<file path="src/rtl/mem_cycle_capture_pkg.sv">
// rtl/mem_cycle_capture_pkg.sv - shared constants, FSM encoding and region decode (entry width follows CAPTURE_TIMESTAMP_EN)
package mem_cycle_capture_pkg;

   localparam logic [2:0] ST_IDLE     = 3'd0;
   localparam logic [2:0] ST_START    = 3'd1;
   localparam logic [2:0] ST_SHIFT    = 3'd2;
   localparam logic [2:0] ST_LATCH    = 3'd3;
   localparam logic [2:0] ST_WAIT_END = 3'd4;

   localparam logic [1:0] REGION_ROM   = 2'd0;
   localparam logic [1:0] REGION_CART  = 2'd1;
   localparam logic [1:0] REGION_PAD   = 2'd2;
   localparam logic [1:0] REGION_OTHER = 2'd3;

   localparam logic [15:0] ROM_END   = 16'h1FFF;
   localparam logic [15:0] CART_BASE = 16'h6000;
   localparam logic [15:0] CART_END  = 16'h7FFF;
   localparam logic [15:0] PAD_BASE  = 16'h8000;
   localparam logic [15:0] PAD_END   = 16'h83FF;

   // Entry layout, MSB first: [ts(16)], addr(16), rd(1), region(2)
`ifdef CAPTURE_TIMESTAMP_EN
   localparam int ENTRY_W = 35;
`else
   localparam int ENTRY_W = 19;
`endif

   function automatic logic [1:0] region_decode(input logic [15:0] addr);
      logic [1:0] r;
      if (addr <= ROM_END)
         r = REGION_ROM;
      else if (addr >= CART_BASE && addr <= CART_END)
         r = REGION_CART;
      else if (addr >= PAD_BASE && addr <= PAD_END)
         r = REGION_PAD;
      else
         r = REGION_OTHER;
      return r;
   endfunction

endpackage

</file>
<file path="src/rtl/mem_cycle_capture_if.sv">
// rtl/mem_cycle_capture_if.sv - captured-cycle output stream (out_ts present with CAPTURE_TIMESTAMP_EN)
interface mem_cycle_capture_if;

   logic        out_valid;
   logic        out_ready;
   logic [15:0] out_addr;
   logic        out_rd;
   logic [1:0]  out_region;
`ifdef CAPTURE_TIMESTAMP_EN
   logic [15:0] out_ts;

   modport master (output out_valid, output out_addr, output out_rd, output out_region,
                   output out_ts, input out_ready);
   modport slave  (input out_valid, input out_addr, input out_rd, input out_region,
                   input out_ts, output out_ready);
`else
   modport master (output out_valid, output out_addr, output out_rd, output out_region,
                   input out_ready);
   modport slave  (input out_valid, input out_addr, input out_rd, input out_region,
                   output out_ready);
`endif

endinterface

</file>
<file path="src/rtl/capture_fifo.sv">
// rtl/capture_fifo.sv - small synchronous FIFO with drop-on-full and push/pop-when-full support
module capture_fifo #(
   parameter int WIDTH = 19,
   parameter int DEPTH = 4
) (
   input  logic             clk,
   input  logic             reset,
   input  logic             push,
   input  logic             pop,
   input  logic [WIDTH-1:0] din,
   output logic [WIDTH-1:0] dout,
   output logic             valid,
   output logic             full,
   output logic             drop
);

   localparam int AW = $clog2(DEPTH);

   logic [WIDTH-1:0] mem [DEPTH];
   logic [AW-1:0]    wr_ptr;
   logic [AW-1:0]    rd_ptr;
   logic [AW:0]      count;
   logic             empty;
   logic             do_push;
   logic             do_pop;

   assign empty   = (count == '0);
   assign full    = (count == (AW+1)'(DEPTH));
   assign do_pop  = pop && !empty;
   // A pop in the same cycle frees the slot, so a push into a full FIFO still lands
   assign do_push = push && (!full || do_pop);
   assign drop    = push && !do_push;
   assign valid   = !empty;
   assign dout    = empty ? '0 : mem[rd_ptr];

   // Storage write; contents are only visible through dout while non-empty
   always_ff @(posedge clk) begin
      if (do_push)
         mem[wr_ptr] <= din;
   end

   // Pointers wrap naturally at DEPTH (power of two); count tracks occupancy
   always_ff @(posedge clk or negedge reset) begin
      if (!reset) begin
         wr_ptr <= '0;
         rd_ptr <= '0;
         count  <= '0;
      end else begin
         if (do_push)
            wr_ptr <= wr_ptr + AW'(1);
         if (do_pop)
            rd_ptr <= rd_ptr + AW'(1);
         case ({do_push, do_pop})
            2'b10:   count <= count + (AW+1)'(1);
            2'b01:   count <= count - (AW+1)'(1);
            default: count <= count;
         endcase
      end
   end

endmodule

</file>
<file path="src/rtl/mem_cycle_capture.sv">
// rtl/mem_cycle_capture.sv - host memory-cycle sequencer and address capture queue (optional CAPTURE_TIMESTAMP_EN)
module mem_cycle_capture
   import mem_cycle_capture_pkg::*;
#(
   parameter int DEPTH   = 4,
   parameter int TIMEOUT = 64
) (
   input  logic                       clk,
   input  logic                       reset,
   input  logic                       memen_n,
   input  logic                       dbin,
   output logic                       shift_start,
   input  logic                       shift_done,
   input  logic [15:0]                addr_in,
   mem_cycle_capture_if.master        out_if,
   output logic                       overflow,
   output logic                       timeout_err,
   input  logic                       err_clr
);

   localparam int TW = $clog2(TIMEOUT + 1);

   logic          memen_s1, memen_s2, memen_q;
   logic          dbin_s1, dbin_s2;
   logic          done_q;
   logic [2:0]    state;
   logic          rd_q;
   logic [TW-1:0] tcnt;
   logic          memen_fall;
   logic          done_rise;
   logic          tmo_hit;
   logic          push;
   logic          drop;
   logic          fifo_full;
   logic [ENTRY_W-1:0] entry_in;
   logic [ENTRY_W-1:0] entry_out;

   assign memen_fall  = memen_q && !memen_s2;
   assign done_rise   = shift_done && !done_q;
   assign tmo_hit     = (state == ST_SHIFT) && !done_rise && (tcnt == TW'(TIMEOUT - 1));
   assign shift_start = (state == ST_START);
   assign push        = (state == ST_LATCH);

   // Two-flop synchronizers for the host strobes plus edge-detect history
   always_ff @(posedge clk or negedge reset) begin
      if (!reset) begin
         memen_s1 <= 1'b1;
         memen_s2 <= 1'b1;
         memen_q  <= 1'b1;
         dbin_s1  <= 1'b0;
         dbin_s2  <= 1'b0;
         done_q   <= 1'b0;
      end else begin
         memen_s1 <= memen_n;
         memen_s2 <= memen_s1;
         memen_q  <= memen_s2;
         dbin_s1  <= dbin;
         dbin_s2  <= dbin_s1;
         done_q   <= shift_done;
      end
   end

   // Capture sequencer; strobes arriving outside IDLE are ignored
   always_ff @(posedge clk or negedge reset) begin
      if (!reset) begin
         state <= ST_IDLE;
         rd_q  <= 1'b0;
         tcnt  <= '0;
      end else begin
         case (state)
            ST_IDLE: begin
               if (memen_fall) begin
                  rd_q  <= dbin_s2;
                  state <= ST_START;
               end
            end
            ST_START: begin
               tcnt  <= '0;
               state <= ST_SHIFT;
            end
            ST_SHIFT: begin
               if (done_rise)
                  state <= ST_LATCH;
               else if (tmo_hit)
                  state <= ST_WAIT_END;
               else
                  tcnt <= tcnt + TW'(1);
            end
            ST_LATCH:    state <= ST_WAIT_END;
            ST_WAIT_END: if (memen_s2) state <= ST_IDLE;
            default:     state <= ST_IDLE;
         endcase
      end
   end

   // Sticky error flags; a set in the same cycle overrides err_clr
   always_ff @(posedge clk or negedge reset) begin
      if (!reset) begin
         overflow    <= 1'b0;
         timeout_err <= 1'b0;
      end else begin
         overflow    <= drop || (overflow && !err_clr);
         timeout_err <= tmo_hit || (timeout_err && !err_clr);
      end
   end

`ifdef CAPTURE_TIMESTAMP_EN
   logic [15:0] ts_cnt;
   logic [15:0] ts_q;

   // Free-running cycle counter, sampled when the capture starts
   always_ff @(posedge clk or negedge reset) begin
      if (!reset) begin
         ts_cnt <= '0;
         ts_q   <= '0;
      end else begin
         ts_cnt <= ts_cnt + 16'd1;
         if (state == ST_START)
            ts_q <= ts_cnt;
      end
   end

   assign entry_in      = {ts_q, addr_in, rd_q, region_decode(addr_in)};
   assign out_if.out_ts = entry_out[34:19];
`else
   assign entry_in = {addr_in, rd_q, region_decode(addr_in)};
`endif

   assign out_if.out_addr   = entry_out[18:3];
   assign out_if.out_rd     = entry_out[2];
   assign out_if.out_region = entry_out[1:0];

   capture_fifo #(
      .WIDTH (ENTRY_W),
      .DEPTH (DEPTH)
   ) u_fifo (
      .clk   (clk),
      .reset (reset),
      .push  (push),
      .pop   (out_if.out_ready),
      .din   (entry_in),
      .dout  (entry_out),
      .valid (out_if.out_valid),
      .full  (fifo_full),
      .drop  (drop)
   );

endmodule

</file>
<file path="src/flat_wrapper.sv">
// flat-port wrapper written by rule: the top's interface ports become plain ports
module mem_cycle_capture_flat import mem_cycle_capture_pkg::*;
#(
   parameter int DEPTH   = 4,
   parameter int TIMEOUT = 64
)
  (clk, reset, memen_n, dbin, shift_start, shift_done, addr_in, overflow, timeout_err, err_clr, out_if_out_valid, out_if_out_addr, out_if_out_rd, out_if_out_region, out_if_out_ready);
  mem_cycle_capture_if out_if_i ();
  input  logic clk;
  input  logic reset;
  input  logic memen_n;
  input  logic dbin;
  output logic shift_start;
  input  logic shift_done;
  input  logic [15:0] addr_in;
  output logic overflow;
  output logic timeout_err;
  input  logic err_clr;
  output wire logic [$bits(out_if_i.out_valid)-1:0] out_if_out_valid;
  output wire logic [$bits(out_if_i.out_addr)-1:0] out_if_out_addr;
  output wire logic [$bits(out_if_i.out_rd)-1:0] out_if_out_rd;
  output wire logic [$bits(out_if_i.out_region)-1:0] out_if_out_region;
  input wire logic [$bits(out_if_i.out_ready)-1:0] out_if_out_ready;
  assign out_if_out_valid = out_if_i.out_valid;
  assign out_if_out_addr = out_if_i.out_addr;
  assign out_if_out_rd = out_if_i.out_rd;
  assign out_if_out_region = out_if_i.out_region;
  assign out_if_i.out_ready = out_if_out_ready;
  mem_cycle_capture #(.DEPTH(DEPTH), .TIMEOUT(TIMEOUT)) u_core (.clk(clk), .reset(reset), .memen_n(memen_n), .dbin(dbin), .shift_start(shift_start), .shift_done(shift_done), .addr_in(addr_in), .out_if(out_if_i), .overflow(overflow), .timeout_err(timeout_err), .err_clr(err_clr));
endmodule
</file>
<file path="config.mk">
export PLATFORM = asap7
export DESIGN_NAME = mem_cycle_capture_flat
export DESIGN_NICKNAME = d
export VERILOG_FILES = /design/src/rtl/mem_cycle_capture_pkg.sv /design/src/rtl/mem_cycle_capture_if.sv /design/src/rtl/capture_fifo.sv /design/src/rtl/mem_cycle_capture.sv /design/src/flat_wrapper.sv
export SDC_FILE = /design/constraint.sdc
export NUM_CORES = 1
export LEC_CHECK = 0
export BUFFER_PORTS_ARGS = -buffer_cell BUFx4_ASAP7_75t_R
export CAP_MARGIN = 20
export CORE_MARGIN = 2
export CORE_UTILIZATION = 65
export CORNER = BC
export CTS_CLUSTER_DIAMETER = 8
export DETAILED_ROUTE_END_ITERATION = 7
export GPL_TIMING_DRIVEN = 0
export PLACE_DENSITY = 0.87
export SLEW_MARGIN = 30
export SYNTH_ARGS = -nofsm -noshare
export SYNTH_HDL_FRONTEND = slang
export SYNTH_SLANG_ARGS = --single-unit
</file>
<file path="constraint.sdc">
# times in ps, capacitances in fF
create_clock -name clk -period 325 [get_ports clk]
set_input_delay 16.25 -clock clk [delete_from_list [all_inputs] [get_ports clk]]
set_output_delay 16.25 -clock clk [all_outputs]
set_load 0.5 [all_outputs]
</file>
<file path="asap7_excerpts/config.mk">
# From asap7/config.mk (excerpt)
# A value set with ?= is a default, which the design's own settings replace.
export DONT_USE_CELLS          = *x1p*_ASAP7* *xp*_ASAP7*
export DONT_USE_CELLS          += SDF* ICG*
export MIN_ROUTING_LAYER       ?= M2
export MIN_CLK_ROUTING_LAYER   ?= M4
export MAX_ROUTING_LAYER       ?= M7
</file>
<file path="asap7_excerpts/tech.lef">
# From asap7/lef/asap7_tech_1x_201209.lef (excerpt)
LAYER M1
  TYPE ROUTING ;
  DIRECTION VERTICAL ;
  PITCH 0.036 ;
  WIDTH 0.018 ;
END M1
LAYER M2
  TYPE ROUTING ;
  DIRECTION HORIZONTAL ;
  WIDTH 0.018 ;
  PITCH 0.045 0.036 ;
END M2
LAYER M3
  TYPE ROUTING ;
  DIRECTION VERTICAL ;
  PITCH 0.036 ;
  WIDTH 0.018 ;
END M3
LAYER M4
  TYPE ROUTING ;
  DIRECTION HORIZONTAL ;
  PITCH 0.048 ;
  WIDTH 0.024 ;
END M4
LAYER M5
  TYPE ROUTING ;
  DIRECTION VERTICAL ;
  PITCH 0.048 ;
  WIDTH 0.024 ;
END M5
LAYER M6
  TYPE ROUTING ;
  DIRECTION HORIZONTAL ;
  PITCH 0.064 ;
  WIDTH 0.032 ;
END M6
LAYER M7
  TYPE ROUTING ;
  DIRECTION VERTICAL ;
  PITCH 0.064 ;
  WIDTH 0.032 ;
  TYPE ROUTING ;
  DIRECTION VERTICAL ;
END M7
# From asap7/lef/asap7sc7p5t_28_R_1x_220121a.lef (excerpt)
SITE asap7sc7p5t
  CLASS CORE ;
  SIZE 0.054 BY 0.270 ;
END asap7sc7p5t
</file>
<file path="asap7_excerpts/setRC.tcl">
# From asap7/setRC.tcl (excerpt)
# kohm/um and fF/um, for estimates until the routed wires are extracted.
set_layer_rc -layer M2 -resistance 4.62311E-02 -capacitance 1.84542E-01
set_layer_rc -layer M3 -resistance 3.63251E-02 -capacitance 1.53955E-01
set_layer_rc -layer M4 -resistance 2.03083E-02 -capacitance 1.89434E-01
set_layer_rc -layer M5 -resistance 1.93005E-02 -capacitance 1.71593E-01
set_layer_rc -layer M6 -resistance 1.18619E-02 -capacitance 1.76146E-01
set_layer_rc -layer M7 -resistance 1.25311E-02 -capacitance 1.47030E-01
set_wire_rc -signal -resistance 3.23151E-02 -capacitance 1.73323E-01
set_wire_rc -clock -resistance 5.13971E-02 -capacitance 1.44549E-01
</file>
<file path="asap7_excerpts/cells.lib">
/* Excerpt of the cell library that the flow read, with its values unchanged. Cells: for some kinds
   of gate, the type with the most instances after synthesis of the first run. It also covers part
   of the worst setup path after synthesis of the first run. Some of that path's arcs have their
   delay table, with only the index points near the path's slews and loads. Where several tables fit
   an arc's edges, the slowest sets its delay; tables that set no delay on this path are left out.
   All files have the units and conditions of the first. Other cells, attributes and tables are
   omitted. */
/* asap7/lib/NLDM/asap7sc7p5t_AO_RVT_FF_nldm_211120.lib.gz */
library (asap7sc7p5t_AO_RVT_FF_nldm_211120) {
  delay_model : table_lookup;
  capacitive_load_unit (1,ff);
  leakage_power_unit : "1pW";
  time_unit : "1ps";
  voltage_unit : "1V";
  input_threshold_pct_fall : 50;
  input_threshold_pct_rise : 50;
  nom_temperature : 0;
  nom_voltage : 0.77;
  output_threshold_pct_fall : 50;
  output_threshold_pct_rise : 50;
  slew_lower_threshold_pct_fall : 10;
  slew_lower_threshold_pct_rise : 10;
  slew_upper_threshold_pct_fall : 90;
  slew_upper_threshold_pct_rise : 90;
  operating_conditions (PVT_0P77V_0C) {
    process : 1;
    temperature : 0;
    voltage : 0.77;
  }
  lu_table_template (delay_template_7x7_x1) {
    variable_1 : input_net_transition;
    variable_2 : total_output_net_capacitance;
  }
  cell (AO221x2_ASAP7_75t_R) {
    area : 0.16038;
    pin (Y) {
      direction : output;
      function : "(A1 * A2) + (B1 * B2) + (C)";
      max_capacitance : 92.16;
      timing () {
        related_pin : "A2";
        timing_sense : positive_unate;
        timing_type : combinational;
        when : "(A1 * !B1 * !B2 * !C)";
        cell_rise (delay_template_7x7_x1) {
          index_1 ("20, 40");
          index_2 ("1.44, 2.88");
          values ( \
            "26.6359, 29.5339", \
            "30.2291, 33.1518" \
          );
        }
      }
    }
    pin (A1) {
      direction : input;
      capacitance : 0.523944;
      rise_capacitance : 0.516695;
      fall_capacitance : 0.523944;
    }
    pin (A2) {
      direction : input;
      capacitance : 0.489429;
      rise_capacitance : 0.487333;
      fall_capacitance : 0.489429;
    }
    pin (B1) {
      direction : input;
      capacitance : 0.570629;
      rise_capacitance : 0.570541;
      fall_capacitance : 0.570629;
    }
    pin (B2) {
      direction : input;
      capacitance : 0.537131;
      rise_capacitance : 0.537131;
      fall_capacitance : 0.532441;
    }
    pin (C) {
      direction : input;
      capacitance : 0.533998;
      rise_capacitance : 0.526702;
      fall_capacitance : 0.533998;
    }
  }
  cell (AOI21x1_ASAP7_75t_R) {
    area : 0.11664;
    pin (Y) {
      direction : output;
      function : "(!A1 * !B) + (!A2 * !B)";
      max_capacitance : 23.04;
      timing () {
        related_pin : "A2";
        timing_sense : negative_unate;
        timing_type : combinational;
        cell_rise (delay_template_7x7_x1) {
          index_1 ("20, 40");
          index_2 ("5.76, 11.52, 23.04");
          values ( \
            "24.143, 38.7732, 67.8957", \
            "28.7235, 43.594, 72.5818" \
          );
        }
      }
    }
    pin (A1) {
      direction : input;
      capacitance : 1.23979;
      rise_capacitance : 1.22328;
      fall_capacitance : 1.23979;
    }
    pin (A2) {
      direction : input;
      capacitance : 1.08977;
      rise_capacitance : 1.08884;
      fall_capacitance : 1.08977;
    }
    pin (B) {
      direction : input;
      capacitance : 1.24162;
      rise_capacitance : 1.24162;
      fall_capacitance : 1.23913;
    }
  }
}
/* asap7/lib/NLDM/asap7sc7p5t_INVBUF_RVT_FF_nldm_220122.lib.gz */
library (asap7sc7p5t_INVBUF_RVT_FF_nldm_211120) {
  cell (BUFx2_ASAP7_75t_R) {
    area : 0.0729;
    leakage_power () {
      value : 86.9786;
    }
    pin (Y) {
      direction : output;
      function : "A";
      max_capacitance : 92.16;
    }
    pin (A) {
      direction : input;
      capacitance : 0.577042;
      rise_capacitance : 0.577042;
      fall_capacitance : 0.576706;
    }
  }
  cell (INVx1_ASAP7_75t_R) {
    area : 0.04374;
    leakage_power () {
      value : 32.6162;
    }
    pin (Y) {
      direction : output;
      function : "!A";
      max_capacitance : 46.08;
    }
    pin (A) {
      direction : input;
      capacitance : 0.683716;
      rise_capacitance : 0.683678;
      fall_capacitance : 0.683716;
    }
  }
}
/* asap7/lib/NLDM/asap7sc7p5t_OA_RVT_FF_nldm_211120.lib.gz */
library (asap7sc7p5t_OA_RVT_FF_nldm_211120) {
  cell (OA21x2_ASAP7_75t_R) {
    area : 0.10206;
    leakage_power () {
      value : 118.393;
    }
    pin (Y) {
      direction : output;
      function : "(A1 * B) + (A2 * B)";
      max_capacitance : 92.16;
    }
    pin (A1) {
      direction : input;
      capacitance : 0.618357;
      rise_capacitance : 0.61012;
      fall_capacitance : 0.618357;
    }
    pin (A2) {
      direction : input;
      capacitance : 0.64849;
      rise_capacitance : 0.64849;
      fall_capacitance : 0.648421;
    }
    pin (B) {
      direction : input;
      capacitance : 0.636321;
      rise_capacitance : 0.636321;
      fall_capacitance : 0.629252;
    }
  }
}
/* asap7/lib/NLDM/asap7sc7p5t_SIMPLE_RVT_FF_nldm_211120.lib.gz */
library (asap7sc7p5t_SIMPLE_RVT_FF_nldm_250407) {
  lu_table_template (delay_template_7x7) {
    variable_1 : input_net_transition;
    variable_2 : total_output_net_capacitance;
  }
  cell (OR4x1_ASAP7_75t_R) {
    area : 0.10206;
    pin (Y) {
      direction : output;
      function : "(A) + (B) + (C) + (D)";
      max_capacitance : 46.08;
      timing () {
        related_pin : "A";
        timing_sense : positive_unate;
        timing_type : combinational;
        cell_fall (delay_template_7x7) {
          index_1 ("20, 40, 80");
          index_2 ("2.88, 5.76");
          values ( \
            "33.0125, 40.9382", \
            "38.0753, 46.0905", \
            "45.3613, 53.4889" \
          );
        }
      }
    }
    pin (A) {
      direction : input;
      capacitance : 0.65693;
      rise_capacitance : 0.65693;
      fall_capacitance : 0.65538;
    }
    pin (B) {
      direction : input;
      capacitance : 0.613645;
      rise_capacitance : 0.602144;
      fall_capacitance : 0.613645;
    }
    pin (C) {
      direction : input;
      capacitance : 0.612334;
      rise_capacitance : 0.599666;
      fall_capacitance : 0.612334;
    }
    pin (D) {
      direction : input;
      capacitance : 0.630443;
      rise_capacitance : 0.61667;
      fall_capacitance : 0.630443;
    }
  }
  cell (OR4x2_ASAP7_75t_R) {
    area : 0.11664;
    pin (Y) {
      direction : output;
      function : "(A) + (B) + (C) + (D)";
      max_capacitance : 92.16;
      timing () {
        related_pin : "D";
        timing_sense : positive_unate;
        timing_type : combinational;
        cell_fall (delay_template_7x7) {
          index_1 ("20, 40, 80");
          index_2 ("2.88, 5.76");
          values ( \
            "37.1541, 42.398", \
            "39.7872, 45.0362", \
            "43.728, 49.1391" \
          );
        }
      }
    }
    pin (A) {
      direction : input;
      capacitance : 0.656953;
      rise_capacitance : 0.656953;
      fall_capacitance : 0.655805;
    }
    pin (B) {
      direction : input;
      capacitance : 0.61397;
      rise_capacitance : 0.602273;
      fall_capacitance : 0.61397;
    }
    pin (C) {
      direction : input;
      capacitance : 0.611683;
      rise_capacitance : 0.599487;
      fall_capacitance : 0.611683;
    }
    pin (D) {
      direction : input;
      capacitance : 0.629715;
      rise_capacitance : 0.616013;
      fall_capacitance : 0.629715;
    }
  }
  cell (OR5x1_ASAP7_75t_R) {
    area : 0.11664;
    cell_leakage_power : 60.5018;
    leakage_power () {
      value : 60.5018;
    }
    pin (Y) {
      direction : output;
      function : "(A) + (B) + (C) + (D) + (E)";
      max_capacitance : 46.08;
    }
    pin (A) {
      direction : input;
      capacitance : 0.56734;
      rise_capacitance : 0.56734;
      fall_capacitance : 0.565436;
    }
    pin (B) {
      direction : input;
      capacitance : 0.522478;
      rise_capacitance : 0.511084;
      fall_capacitance : 0.522478;
    }
    pin (C) {
      direction : input;
      capacitance : 0.520474;
      rise_capacitance : 0.508527;
      fall_capacitance : 0.520474;
    }
    pin (D) {
      direction : input;
      capacitance : 0.52088;
      rise_capacitance : 0.508005;
      fall_capacitance : 0.52088;
    }
    pin (E) {
      direction : input;
      capacitance : 0.561649;
      rise_capacitance : 0.547954;
      fall_capacitance : 0.561649;
    }
  }
}
/* asap7/lib/NLDM/asap7sc7p5t_SEQ_RVT_FF_nldm_220123.lib */
library (asap7sc7p5t_SEQ_RVT_FF_nldm_220123) {
  lu_table_template (delay_template_7x7) {
    variable_1 : input_net_transition;
    variable_2 : total_output_net_capacitance;
  }
  cell (DFFASRHQNx1_ASAP7_75t_R) {
    area : 0.37908;
    pin (QN) {
      direction : output;
      function : "IQN";
      max_capacitance : 46.08;
      timing () {
        related_pin : "CLK";
        timing_sense : non_unate;
        timing_type : rising_edge;
        cell_fall (delay_template_7x7) {
          index_1 ("5, 10, 20");
          index_2 ("2.88, 5.76");
          values ( \
            "46.7566, 56.3899", \
            "48.2945, 57.9249", \
            "51.0991, 60.73" \
          );
        }
      }
    }
    pin (CLK) {
      direction : input;
      capacitance : 0.503152;
      rise_capacitance : 0.503152;
      fall_capacitance : 0.502958;
    }
    pin (D) {
      direction : input;
      capacitance : 0.623429;
      rise_capacitance : 0.623429;
      fall_capacitance : 0.620511;
    }
    pin (RESETN) {
      direction : input;
      capacitance : 0.802909;
      rise_capacitance : 0.802909;
      fall_capacitance : 0.800303;
    }
    pin (SETN) {
      direction : input;
      capacitance : 1.16446;
      rise_capacitance : 1.16211;
      fall_capacitance : 1.16446;
    }
    ff (IQN,IQNN) {
      clear : "!SETN";
      clocked_on : "CLK";
      next_state : "!D";
      preset : "!RESETN";
    }
  }
  cell (DFFHQNx1_ASAP7_75t_R) {
    area : 0.2916;
    leakage_power () {
      value : 150.698;
    }
    pin (QN) {
      direction : output;
      function : "IQN";
      max_capacitance : 46.08;
    }
    pin (CLK) {
      direction : input;
      capacitance : 0.52201;
      rise_capacitance : 0.517449;
      fall_capacitance : 0.52201;
    }
    pin (D) {
      direction : input;
      capacitance : 0.62135;
      rise_capacitance : 0.62135;
      fall_capacitance : 0.619256;
    }
    ff (IQN,IQNN) {
      clocked_on : "CLK";
      next_state : "!D";
    }
  }
}
</file>
# Yosys cells after proc, flatten, opt, wreduce, memory -nomap -nowiden
# Memory sizes are Yosys's and may differ from the RTL's.
# Index checks and enable logic that the tools add are counted.
classes:
  add_sub_neg: 5
  n_mul: 0
  n_div: 0
  order_cmp: 5
  eq_ne: 13
  shift: 0
  mux: 15
  bitwise_logic: 0
  reduce_logical: 28
op_table:
  columns: ["op", "count"]
  rows:
  - ["two-way mux 19 bit", 1]
  - [">= comparator 16 x 15 -> 1 bit (second input constant)", 1]
  - [">= comparator 16 bit (second input constant)", 1]
  - ["less-or-equal comparator 16 x 13 -> 1 bit (second input constant)", 1]
  - ["less-or-equal comparator 16 x 15 -> 1 bit (second input constant)", 1]
  - ["less-or-equal comparator 16 bit (second input constant)", 1]
  - ["one-hot mux 3 bit (5 select lines)", 1]
  - ["two-way mux 7 bit", 2]
  - ["one-hot mux 7 bit (2 select lines)", 1]
  - ["two-way mux 3 bit", 4]
  - ["logical AND 1 bit", 11]
  - ["adder 7 x 1 -> 7 bit (second input constant)", 1]
  - ["== test 7 x 6 -> 1 bit (second input constant)", 1]
  - ["logical NOT 1 bit", 7]
  - ["== test 3 x 2 -> 1 bit (second input constant)", 2]
  - ["== test 3 bit (second input constant)", 2]
  - ["logical NOT 3 bit", 2]
  - ["one-hot mux 3 bit (2 select lines)", 1]
  - ["AND reduction 3 bit", 2]
  - ["adder 2 x 1 -> 2 bit (second input constant)", 2]
  - ["two-way mux 2 bit", 2]
  - ["inequality test 2 x 1 -> 1 bit (second input constant)", 2]
  - ["inequality test 2 bit (second input constant)", 2]
  - ["nonzero test 2 bit", 2]
  - ["other kinds (9)", 13]
totals:
  reg_bits: 26
  latch_bits: 0
  ram_bits: 76
  mem_bits_ro: 0
  input_bits: 23
  out_inout_bits: 23
  elab_cells: 81
  mem_count: 1
memory_table:
  columns: ["name", "depth", "word_bits", "read_ports", "rd_clocked_by_memory_dff", "wr", "line_no", "source"]
  rows:
  - ["u_core.u_fifo.mem", 4, 19, 1, 0, 1, "capture_fifo.sv:19", "logic [WIDTH-1:0] mem [DEPTH];"]

# Logic depth before layout (Yosys ltp)
# Gate-level depths: netlist of the first run.
depth:
  word_depth: 8
  depth_mapped: 7
  depth_no_buf: 4

# Hierarchy
# A second synthesis of the first run with hierarchy kept.
hier_totals:
  hier_cells: 541
  hier_area_um2: 72.958
modules_own_cells:
  columns: ["module", "instances", "cells_each", "area_per_inst_um2"]
  rows:
  - ["capture_fifo", 1, 448, 58.976]
  - ["mem_cycle_capture", 1, 93, 13.982]

# Worst setup path after synthesis of the first run
# No wires, ideal clock.
synth_timing:
  kind: "reg-to-reg"
  from: "reg u_core.tcnt[0]"
  to: "reg u_core.tcnt[1]"
  arrival_time_ps: 177.5
  setup_slack_ps: 132.6
  stages_incl_launch_ff: 5
  n_path_buf: 0
  period_less_slack_ps: 192.4
  path_cell_list: "DFFASRHQNx1 -> OR4x1 -> OR4x2 -> AOI21x1 -> AO221x2"
synth_between:
  elab_chain_len: 4
  elab_cells_between_ends: 8
  classes_between: "add/sub (1); eq/ne (2); mux (3); reduce/logical (2)"
synth_rtl:
  columns: ["item", "line_no", "source"]
  rows:
  - ["start: declaration", "mem_cycle_capture.sv:28", "logic [TW-1:0] tcnt;"]
  - ["start signal: assignment", "mem_cycle_capture.sv:87", "tcnt <= tcnt + TW'(1);"]
  - ["adder 7 x 1 -> 7 bit or == test 7 x 6 -> 1 bit (tied branches)", "mem_cycle_capture.sv:87, mem_cycle_capture.sv:40", null]
  - ["two-way mux 7 bit or logical AND 1 bit (tied branches)", "mem_cycle_capture.sv:84, mem_cycle_capture.sv:40", null]
  - ["two-way mux 7 bit or inequality test 2 bit (tied branches)", null, null]
  - ["one-hot mux 7 bit (2 select lines) or AND reduction 3 bit (tied branches)", null, null]
# Parallel ways exist; a longest one is shown, timed or not. The select of a mux whose other input is x is not followed.
# A chain may end at the register's enable or synchronous reset.

# Worst setup path after layout of the first run
layout_timing:
  from: "reg u_core.u_fifo.rd_ptr[1]"
  to: "out out_if_out_addr[9]"
layout_between:
  elab_chain_len: 2
layout_rtl:
  columns: ["item", "line_no", "source"]
  rows:
  - ["start: declaration", "capture_fifo.sv:21", "logic [AW-1:0] rd_ptr;"]
  - ["start signal: assignment", "capture_fifo.sv:52", "rd_ptr <= rd_ptr + AW'(1);"]
  - ["memory (4 x 19 bit)", null, null]
  - ["two-way mux 19 bit", "capture_fifo.sv:34", "assign dout = empty ? '0 : mem[rd_ptr];"]
  - ["end: declaration", "flat_wrapper.sv:20", "output wire logic [$bits(out_if_i.out_addr)-1:0] out_if_out_addr;"]
# No other way between the ends.

# The excerpt's cells in the synthesized netlist of the first run
synth_cell_usage:
  columns: ["cell_type", "count", "total_area_um2"]
  rows:
  - ["INVx1", 99, 4.330]
  - ["OA21x2", 78, 7.961]
  - ["DFFHQNx1", 76, 22.162]
  - ["OR5x1", 61, 7.115]
  - ["BUFx2", 48, 3.499]
  - ["DFFASRHQNx1", 26, 9.856]
  - ["AOI21x1", 6, 0.700]
  - ["AO221x2", 2, 0.321]
  - ["OR4x2", 2, 0.233]
  - ["OR4x1", 2, 0.204]
  - ["types not in the excerpt (28)", 196, 20.937]
  - ["all cells", 596, 77.318]

# Cell delays on the worst setup path before layout of the first run
# No wires, ideal clock.
synth_launch:
  kind: "reg-to-reg"
  launch_clk_at_ps: 0.0
synth_path_arcs:
  columns: ["cell_type", "pins", "edges", "input_transition_ps", "output_load_fF", "cell_delay_ps", "t_out_ps"]
  rows:
  - ["DFFASRHQNx1", "CLK->QN", "rise->fall", 0.0, 3.64, 47.7, 47.7]
  - ["OR4x1", "A->Y", "fall->fall", 30.4, 3.13, 36.3, 84.1]
  - ["OR4x2", "D->Y", "fall->fall", 22.2, 4.61, 40.6, 124.7]
  - ["AOI21x1", "A2->Y", "fall->rise", 20.5, 5.81, 24.4, 149.1]
  - ["AO221x2", "A2->Y", "rise->rise", 39.3, 0.62, 28.4, 177.5]
synth_capture:
  arrival_time_ps: 177.5
  required_time_ps: 310.1
  setup_slack_ps: 132.6

==> results.py, run 1 <==
metrics = {
    "layout": {
        "final_cell_mix": "INVx1, BUFx2, OA21x2",
        "drive_gt1_share_pct": 42.4,
        "syn_to_final_growth_pct": 15.2,
        "insertedDiodeCount": 0,
        "layout_commonest_cell": "INVx1",
        "fillers": 557,
        "fin_nets": 732,
    },
    "power_and_ir_drop": {
        "power_leakage_nw": 52.1,
        "irDropWorstVdd_uv": 12500,
        "combinationalPowerShare_pct": 47.9,
        "p_switching_mw": 0.800,
        "p_int_mw": 1.37,
        "power_frac_seq_pct": 40.5,
        "clkPwrFrac_pct": 11.7,
        "power-per-cell-area_mw_per_mm2": 24400,
        "switching_share_pct": 36.9,
    },
    "clock_network": {
        "cts_tree": "built",
        "cts_buffers": 9,
        "clk_pin_slew_worst_paths_ps": 24,
        "htree_levels": 3,
        "clk_latency_ps": 52,
        "root_buffer": "BUFx4",
        "cts.sink_count": 102,
        "clock_path_buffers": 2,
    },
    "die": {
        "ios": 46,
        "dieArea_sq_um": 222,
        "rows": 39,
        "die_h_microns": 14.9,
        "die_w_microns": 14.9,
        "fp.coreArea_sq_um": 114,
        "start_util_pct": 67.6,
    },
    "synthesis": {
        "avgSynthCellArea_sq_um": 0.130,
        "synthCells": 596,
        "synth_warnings": 1,
        "synth_seq_cells": 102,
        "yosysUniqueCellTypes": 38,
        "ys.flop_type": "DFFHQNx1",
        "seq_area_frac_synth_pct": 41.4,
        "async_flop_share_pct": 25.5,
        "syn_area_sq_um": 77.3,
    },
    "global_routing": {
        "grt_pass1_vias": 5684,
        "grt_max_degree": 27,
        "overflow": 0,
        "grt_pass1_wl_mm": 2.88,
        "grt_usage_pct": 9.93,
    },
    "setup_path": {
        "critical_path.max_fanout": 10,
        "path_class": "reg -> out",
        "critPathLaunchType": "flop",
        "crit_required_ps": 309,
        "end_kind": "output port",
        "arrival_ps": 239,
    },
    "route": {
        "drcViolationCount": 0,
        "dr.pass1.iters": 4,
        "drt-total-wl_mm": 1.88,
        "via_per_inst": 8.09,
        "vias": 6407,
        "dr.first_iter.drc_count": 247,
        "detail-route-antenna-nets": 0,
        "wl_per_cell_microns": 2.37,
    },
    "timing": {
        "max_freq_ghz": 3.92,
        "period_needed_ps": 255,
        "rsz0062_at_grt": "no",
        "timing.hold.ws_ps": 1.54,
        "clock_skew_ps": 3.90,
        "period_share_pct": 78.4,
        "hold_viol": 0,
        "tns_ps": 0,
        "slew-limit-headroom_pct": 72.0,
        "slew_viol_final": 0,
        "setup_violations": 0,
        "tightest_slew_ps": 89.7,
    },
    "placed_design": {
        "port_buffers": 44,
        "globalplace.congestion": 0.626,
        "hpwlAfterDp_mm": 1.31,
    },
    "min_path": {
        "hold_class": "in -> async",
    },
    "run_status": {
        "status": "completed",
    },
    "flow_run": {
        "drv_cap": 0,
    },
}
worst max-delay path, stage by stage, from the launching register on:
cell and delay (ps):
DFFASRHQNx1 41, BUFx2 19, BUFx2 27, BUFx2 31, OA211x2 29, OA21x2 17
BUFx4 18
metal layers:
| metal | up-vias | global-route usage, % | wire length, microns |
|---|---|---|---|
| M4 | 88 | 3.58 | 304 |
| M6 | 2 | 0.0538 | 0 |
| M3 | 650 | 20.3 | 919 |
| M7 | - | 0.102 | 1 |
| M2 | 3327 | 21.8 | 589 |
| M1 | 2338 | - | - |
| M5 | 2 | 2.45 | 65 |
area by class of cell:
class	count	area, sq um	share of cell area, %
sequential	102	32.0	35.9
tie	26	1.14	1.28
tap	78	2.27	2.55
clock buffer	14	1.37	1.54
inverter	100	4.43	4.98
multi-input combinational	332	36.0	40.5
timing repair buffer	77	6.90	7.74
clock inverter	2	0.131	0.147
buffer	61	4.78	5.37
repair_timing:
| item | 4_1_cts | 5_1_grt |
|---|---|---|
| endpoints found under the hold margin | 46 | 4 |
| setup buffers | 0 | 0 |
| resized for setup | 0 | 0 |
| hold buffers | 29 | 4 |
through the flow:
step                worst slack, ps  std cells  cell area (sq um)  utilization, %  power (mW)
CTS                            75.5        788               88.8            77.7        2.15
global route                   68.0        792               89.1            77.9        2.22
detailed placement              121        743               85.2            74.5        1.91
floorplan                       133        621               78.4               -        1.74
global placement                123        743               85.2            74.5        1.89
finish                         70.1        792               89.1            77.9        2.17
cell usage after synthesis, drive strengths merged (7+ instances only):
cell type	instances	area share, %
DFFASRHQN	26	13
OA211	41	6.2
AND3	7	0.94
AO21	23	2.8
BUF	61	6.2
INV	100	5.7
DFFHQN	76	29
OR5	61	9.2
NAND2	43	4.9
AND5	18	2.7
AND4	10	1.3
OA21	78	10
sequential cells by signal (all words and copies together) (netlist names), 2 cells and up:
name                  flops
u_core.u_fifo.count       3
u_core.u_fifo.wr_ptr      2
u_core.tcnt               7
u_core.u_fifo.rd_ptr      2
u_core.u_fifo.mem        76
u_core.state              3
cell families after synthesis:
group	share of synthesized area (%)
XOR/XNOR	0.622
other	0.0566
flip-flops	41.4
AND/OR/NAND/NOR	21.8
buffers and inverters	11.9
AO/OA/AOI/OAI	24.2
power by group through the flow:
stage	clock network, mW	registers, mW	logic [mW]
global route	0.262	0.887	1.07
finish	0.253	0.878	1.04
floorplan	0	0.887	0.858
CTS	0.249	0.878	1.02
global placement	0	0.894	0.994
detailed placement	0	0.898	1.01
path summary, 6_finish.rpt:
kind                                                      from                          to  slack (ps)  depth (start not counted)
max                        u_core.u_fifo.rd_ptr[1]$_DFFE_PN0P_          out_if_out_addr[9]          70                          6
min                                                      reset  u_core.tcnt[0]$_DFFE_PN0P_           2                          3
max reg2reg                         u_core.tcnt[0]$_DFFE_PN0P_  u_core.tcnt[1]$_DFFE_PN0P_         117                          4
min reg2reg                           u_core.dbin_s1$_DFF_PN0_    u_core.dbin_s2$_DFF_PN0_          32                          1
max in group asynchronous                                reset   u_core.memen_s2$_DFF_PN1_         281                          3
min in group clk                                       memen_n   u_core.memen_s1$_DFF_PN1_           4                          4
No activity file was read; power rests on OpenSTA's default activity.
==> run 2: changes to the inputs <==
Settings changed: CORE_UTILIZATION 65 to 55, PLACE_DENSITY 0.87 to 0.79.
Clock period 325 ps to 222 ps, I/O delays scaled along.
==> run 2 against run 1 <==
Non-clock buffer count grew 11. Via count shrank 2.3%. Clock skew shrank 0.81 ps. Core utilization shrank 11 points. Final cell count grew 2.4%. Combinational power grew 52%. First-iteration DRC count shrank 34%. Critical path depth grew 1. Power grew 49%. Sequential power grew 47%.
==> results.py, run 2 (synthesized netlist as in run 1, its figures left out) <==
metrics = {
    "layout": {
        "layout_commonest_cell": "INVx1",
        "final_cell_mix": "INVx1, OA21x2, BUFx2, DFFHQNx1, OR5x1",
        "insertedDiodeCount": 0,
        "fin_cells": 811,
        "multi_input_area_sq_um": 36.1,
        "top_regs": "u_core.u_fifo.mem x76, u_core.tcnt x7",
        "largest_reg_flops": 76,
        "drive_gt1_share_pct": 43.6,
        "syn_to_final_growth_pct": 17.7,
        "final_core_util_pct": 66.6,
        "fin_nets": 743,
        "max_flop_register": "u_core.u_fifo.mem",
        "register_area_sq_um": 32.0,
        "fillers": 727,
    },
    "setup_path": {
        "critPathLaunchType": "flop",
        "crit_top_cell": "BUFx3",
        "slowest_delay_ps": 42,
        "path_class": "reg -> out",
        "end_kind": "output port",
        "r2r-start": "u_core.tcnt[0]$_DFFE_PN0P_",
        "critical_path.cell_chain": "BUFx3, BUFx6f, BUFx3, NAND2x1, OA211x2, OA21x2, BUFx4",
        "r2r_slack_ps": 14,
        "crit_required_ps": 211,
        "rr_worst_depth": 4,
        "cp_num_buf_inv": 4,
        "arrival_ps": 207,
        "critical_path.max_fanout": 8,
        "crit_family": "buffers and inverters",
        "timing.rr.end": "u_core.tcnt[2]$_DFFE_PN0P_",
        "cp_slowest_cell": "DFFASRHQNx1",
    },
    "min_path": {
        "hold_class": "in -> reg",
        "hold_start": "err_clr",
        "hold_depth": 5,
        "holdPathEnd": "u_core.overflow$_DFF_PN0_",
    },
    "die": {
        "dieArea_sq_um": 251,
        "fp.coreArea_sq_um": 137,
        "die_h_microns": 15.9,
        "rows": 43,
        "die_w_microns": 15.9,
        "start_util_pct": 56.6,
        "ios": 46,
    },
    "timing": {
        "setup_violations": 0,
        "max_freq_ghz": 4.59,
        "period_needed_ps": 218,
        "hold_viol": 0,
        "slew_viol_final": 0,
        "setup_ws_ps": 4.00,
        "clock_skew_ps": 3.10,
        "rsz0062_at_grt": "yes",
        "period_share_pct": 98.2,
        "slew-limit-headroom_pct": 72.7,
        "tightest_slew_ps": 87.3,
        "tns_ps": 0,
    },
    "clock_network": {
        "clock_path_buffers": 2,
        "clk_pin_slew_worst_paths_ps": 20,
        "cts_buffers": 9,
        "htree_levels": 3,
        "cts.sink_count": 102,
        "cts_tree": "built",
        "clk_latency_ps": 50,
        "root_buffer": "BUFx4",
    },
    "placed_design": {
        "hpwlAfterDp_mm": 1.30,
        "port_buffers": 44,
        "post-place-cells": 751,
        "place_ws_ps": 17.6,
        "globalplace.congestion": 0.617,
    },
    "global_routing": {
        "grt_pass1_wl_mm": 2.91,
        "grt_max_degree": 27,
        "grt_usage_pct": 9.03,
        "overflow": 0,
        "grt_pass1_vias": 5778,
    },
    "route": {
        "wl_per_cell_microns": 2.27,
        "detail-route-antenna-nets": 0,
        "dr.pass1.iters": 4,
        "drcViolationCount": 0,
        "dr.first_iter.drc_count": 164,
        "vias": 6259,
        "drt-total-wl_mm": 1.84,
        "via_per_inst": 7.72,
    },
    "run_status": {
        "status": "completed",
    },
    "power_and_ir_drop": {
        "p_total_mw": 3.23,
        "irDropWorstVdd_uv": 11500,
        "power_leakage_nw": 54.1,
        "power-per-cell-area_mw_per_mm2": 35500,
    },
    "flow_run": {
        "drv_cap": 0,
    },
}
## run 2: worst max-delay path by stage
stage                                       to                           startpoint  cells past startpoint
floorplan           u_core.tcnt[1]$_DFFE_PN0P_           u_core.tcnt[0]$_DFFE_PN0P_                      4
global placement    u_core.tcnt[1]$_DFFE_PN0P_           u_core.tcnt[0]$_DFFE_PN0P_                      4
detailed placement  u_core.tcnt[1]$_DFFE_PN0P_           u_core.tcnt[0]$_DFFE_PN0P_                      4
CTS                         out_if_out_addr[3]   u_core.u_fifo.count[0]$_DFFE_PN0P_                      6
global route                out_if_out_addr[0]  u_core.u_fifo.rd_ptr[1]$_DFFE_PN0P_                      7
finish                      out_if_out_addr[0]  u_core.u_fifo.rd_ptr[1]$_DFFE_PN0P_                      7
## run 2: cell type report
| class | instances | share of cell area, % |
|---|---|---|
| Tie cell | 26 | 1.25 |
| Timing Repair Buffer | 88 | 8.76 |
| Sequential cell | 102 | 35.2 |
| Tap cell | 86 | 2.76 |
| Inverter | 100 | 4.89 |
| Buffer | 61 | 5.90 |
| Clock inverter | 2 | 0.128 |
| Clock buffer | 14 | 1.51 |
| Multi-Input combinational cell | 332 | 39.6 |
## run 2: worst register-to-register path, stage delays in order (launching register included)
cell and delay, ps:
DFFASRHQNx1 55, OR4x1 40, OR4x2 44, AOI21x1 28, AO221x2 30
## run 2: layer usage
metal / vias to the layer above / GRT usage, % / wire (microns)
M1: 2360 / - / -
M2: 3353 / 20.3 / 639
M3: 482 / 18.6 / 915
M4: 64 / 2.27 / 225
M5: 0 / 2.62 / 61
M6: 0 / 0 / 0
M7: - / 0 / 0
## run 2: per-stage QoR
stage	area [sq um]	hold slack [ps]
5_1_grt	91.0	2.80
6_report	91.0	4.98
3_3_place_gp	85.4	17.4
2_1_floorplan	78.4	-14.7
4_1_cts	90.4	3.09
3_5_place_dp	85.4	17.5
## run 2: report_power, final
group | switching, mW | internal (mW) | total [mW]
Sequential | 0.145 | 1.14 | 1.29
Combinational | 0.798 | 0.784 | 1.58
Clock | 0.224 | 0.139 | 0.363
## run 2: timing repair
item | CTS | global route
setup endpoints to repair | 20 | 19
resized for setup | 16 | 15
pin swaps | 0 | 7
setup buffers | 4 | 3
hold endpoints to repair | 53 | 0
hold buffers | 37 | 0
==> run 3: changes to the inputs <==
Settings changed: PLACE_DENSITY 0.79 to default, PLACE_DENSITY_LB_ADDON from default to 0.25.
==> run 3 against run 2 <==
Register-to-register slack worse by 3 ps. Fmax rose by 0.34%. Worst hold slack lost 0.69 ps. Sequential power hardly changed. Sequential share of layout area shrank 0.50 points. Die area did not move.
==> results.py, run 3 (synthesized netlist as in run 1, its figures left out) <==
metrics = {
    "timing": {
        "clock_skew_ps": 4.24,
        "max_freq_ghz": 4.60,
        "period_share_pct": 97.9,
        "timing.hold.ws_ps": 4.30,
        "slew-limit-headroom_pct": 72.1,
        "slew_viol_final": 0,
        "period_needed_ps": 217,
        "tightest_slew_ps": 89.3,
        "hold_viol": 0,
        "rsz0062_at_grt": "yes",
        "setup_ws_ps": 4.74,
        "tns_ps": 0,
        "setup_violations": 0,
    },
    "setup_path": {
        "crit_required_ps": 211,
        "timing.critical_path.to": "out_if_out_addr[15]",
        "critPathLaunchType": "flop",
        "worstSetupStartpoint": "u_core.u_fifo.rd_ptr[1]$_DFFE_PN0P_",
        "r2r-start": "u_core.tcnt[0]$_DFFE_PN0P_",
        "crit_family": "buffers and inverters",
        "rr_worst_depth": 4,
        "end_kind": "output port",
        "arrival_ps": 206,
        "path_class": "reg -> out",
        "r2r_slack_ps": 10,
        "critical_path.max_fanout": 10,
        "critical_path.cell_chain": "BUFx6f, BUFx4f, NAND2x1, OA211x2, OA21x2, BUFx4",
        "timing.rr.end": "u_core.tcnt[1]$_DFFE_PN0P_",
        "cp_num_buf_inv": 3,
        "slowest_delay_ps": 45,
        "cp_slowest_cell": "DFFASRHQNx1",
        "cp_num_cells": 6,
    },
    "power_and_ir_drop": {
        "p_int_mw": 2.11,
        "p_total_mw": 3.30,
        "power_leakage_nw": 56.1,
        "power-per-cell-area_mw_per_mm2": 35700,
        "switching_share_pct": 36.0,
        "combinationalPowerShare_pct": 50.1,
        "p_switching_mw": 1.18,
        "power_frac_seq_pct": 39.0,
        "irDropWorstVdd_uv": 11800,
        "clkPwrFrac_pct": 10.9,
    },
    "route": {
        "m4_length_microns": 211,
        "vias": 6342,
        "wl_m2_microns": 659,
        "drt-total-wl_mm": 1.89,
        "routed-wl-m3_microns": 951,
        "wl_per_cell_microns": 2.31,
        "dr.first_iter.drc_count": 187,
        "via_per_inst": 7.76,
        "detail-route-antenna-nets": 0,
        "drcViolationCount": 0,
        "dr.pass1.iters": 4,
    },
    "layout": {
        "layout_commonest_cell": "INVx1",
        "largest_reg_flops": 76,
        "final_area_sq_um": 92.3,
        "insertedDiodeCount": 0,
        "final_cell_mix": "INVx1, OA21x2, DFFHQNx1",
        "final_core_util_pct": 67.5,
        "max_flop_register": "u_core.u_fifo.mem",
        "syn_to_final_growth_pct": 19.4,
        "drive_gt1_share_pct": 44.0,
        "fin_nets": 750,
        "top_regs": "u_core.u_fifo.mem x76, u_core.tcnt x7",
        "fin_cells": 817,
    },
    "global_routing": {
        "grt_max_degree": 27,
        "overflow": 0,
        "grt_pass1_vias": 5740,
        "grt_usage_pct": 8.95,
        "grt_pass1_wl_mm": 2.87,
    },
    "clock_network": {
        "root_buffer": "BUFx4",
        "cts.sink_count": 102,
        "cts_buffers": 9,
        "htree_levels": 3,
        "cts_tree": "built",
        "clk_pin_slew_worst_paths_ps": 22,
        "clk_latency_ps": 51,
        "clock_path_buffers": 2,
    },
    "placed_design": {
        "post-place-cells": 751,
        "place_ws_ps": 15.2,
        "hpwlAfterDp_mm": 1.31,
        "globalplace.congestion": 0.644,
        "port_buffers": 44,
        "dpl_cell_area_sq_um": 85.4,
    },
    "run_status": {
        "status": "completed",
    },
    "die": {
        "rows": 43,
        "die_w_microns": 15.9,
        "start_util_pct": 56.6,
        "ios": 46,
        "fp.coreArea_sq_um": 137,
        "die_h_microns": 15.9,
        "dieArea_sq_um": 251,
    },
    "flow_run": {
        "drv_cap": 0,
    },
    "min_path": {
        "hold_class": "in -> reg",
    },
}
==> run 3: area by class of cell <==
class	count	area, sq um
buffer	61	6.14
clock buffer	13	1.33
clock inverter	2	0.117
fill	715	44.4
inverter	100	4.46
multi-input combinational	332	36.1
sequential	102	32.0
tap	86	2.51
tie	26	1.14
timing repair buffer	95	8.54
==> run 3: timing repair <==
item                                    CTS  global route
hold endpoints to repair                 53             0
pin swaps                                 1             7
setup buffers                             2             9
resized for setup                        24            26
endpoints found under the setup margin   20            19
gates cloned                              1             2
hold buffers                             37             0
==> run 3: tightest hold or removal path, delay by kind of cell <==
family                 cells  cell delay [ps]
and+or+nand+nor            1                7
buffers and inverters      3               43
AOI/OAI and AO/OA          1                7
==> run 3: worst min path at each step <==
stage / startpoint / end / slack, ps / cells after the start
floorplan: reset / u_core.memen_q$_DFF_PN1_ / -15 / 0
global placement: dbin / u_core.dbin_s1$_DFF_PN0_ / 17 / 1
detailed placement: dbin / u_core.dbin_s1$_DFF_PN0_ / 17 / 1
CTS: addr_in[9] / u_core.u_fifo.mem[1][12]$_DFFE_PP_ / 4 / 5
global route: out_if_out_ready / u_core.u_fifo.rd_ptr[0]$_DFFE_PN0P_ / 3 / 5
finish: out_if_out_ready / u_core.u_fifo.rd_ptr[0]$_DFFE_PN0P_ / 4 / 5
==> run 3: per-layer routing <==
layer  GRT usage [%]  vias up  share of wire [%]
M1                 -     2373                  -
M7             0.343        -               0.37
M5              2.87        9                3.1
M3              18.6      517                 50
M6                 0        6               0.11
M2              19.4     3373                 35
M4              2.33       64                 11
==> run 3: power by group through the flow <==
stage	clock network (mW)	registers, mW	logic [mW]
detailed placement	0	1.31	1.48
finish	0.359	1.29	1.65
floorplan	0	1.30	1.26
CTS	0.362	1.28	1.54
global placement	0	1.31	1.45
global route	0.381	1.30	1.70
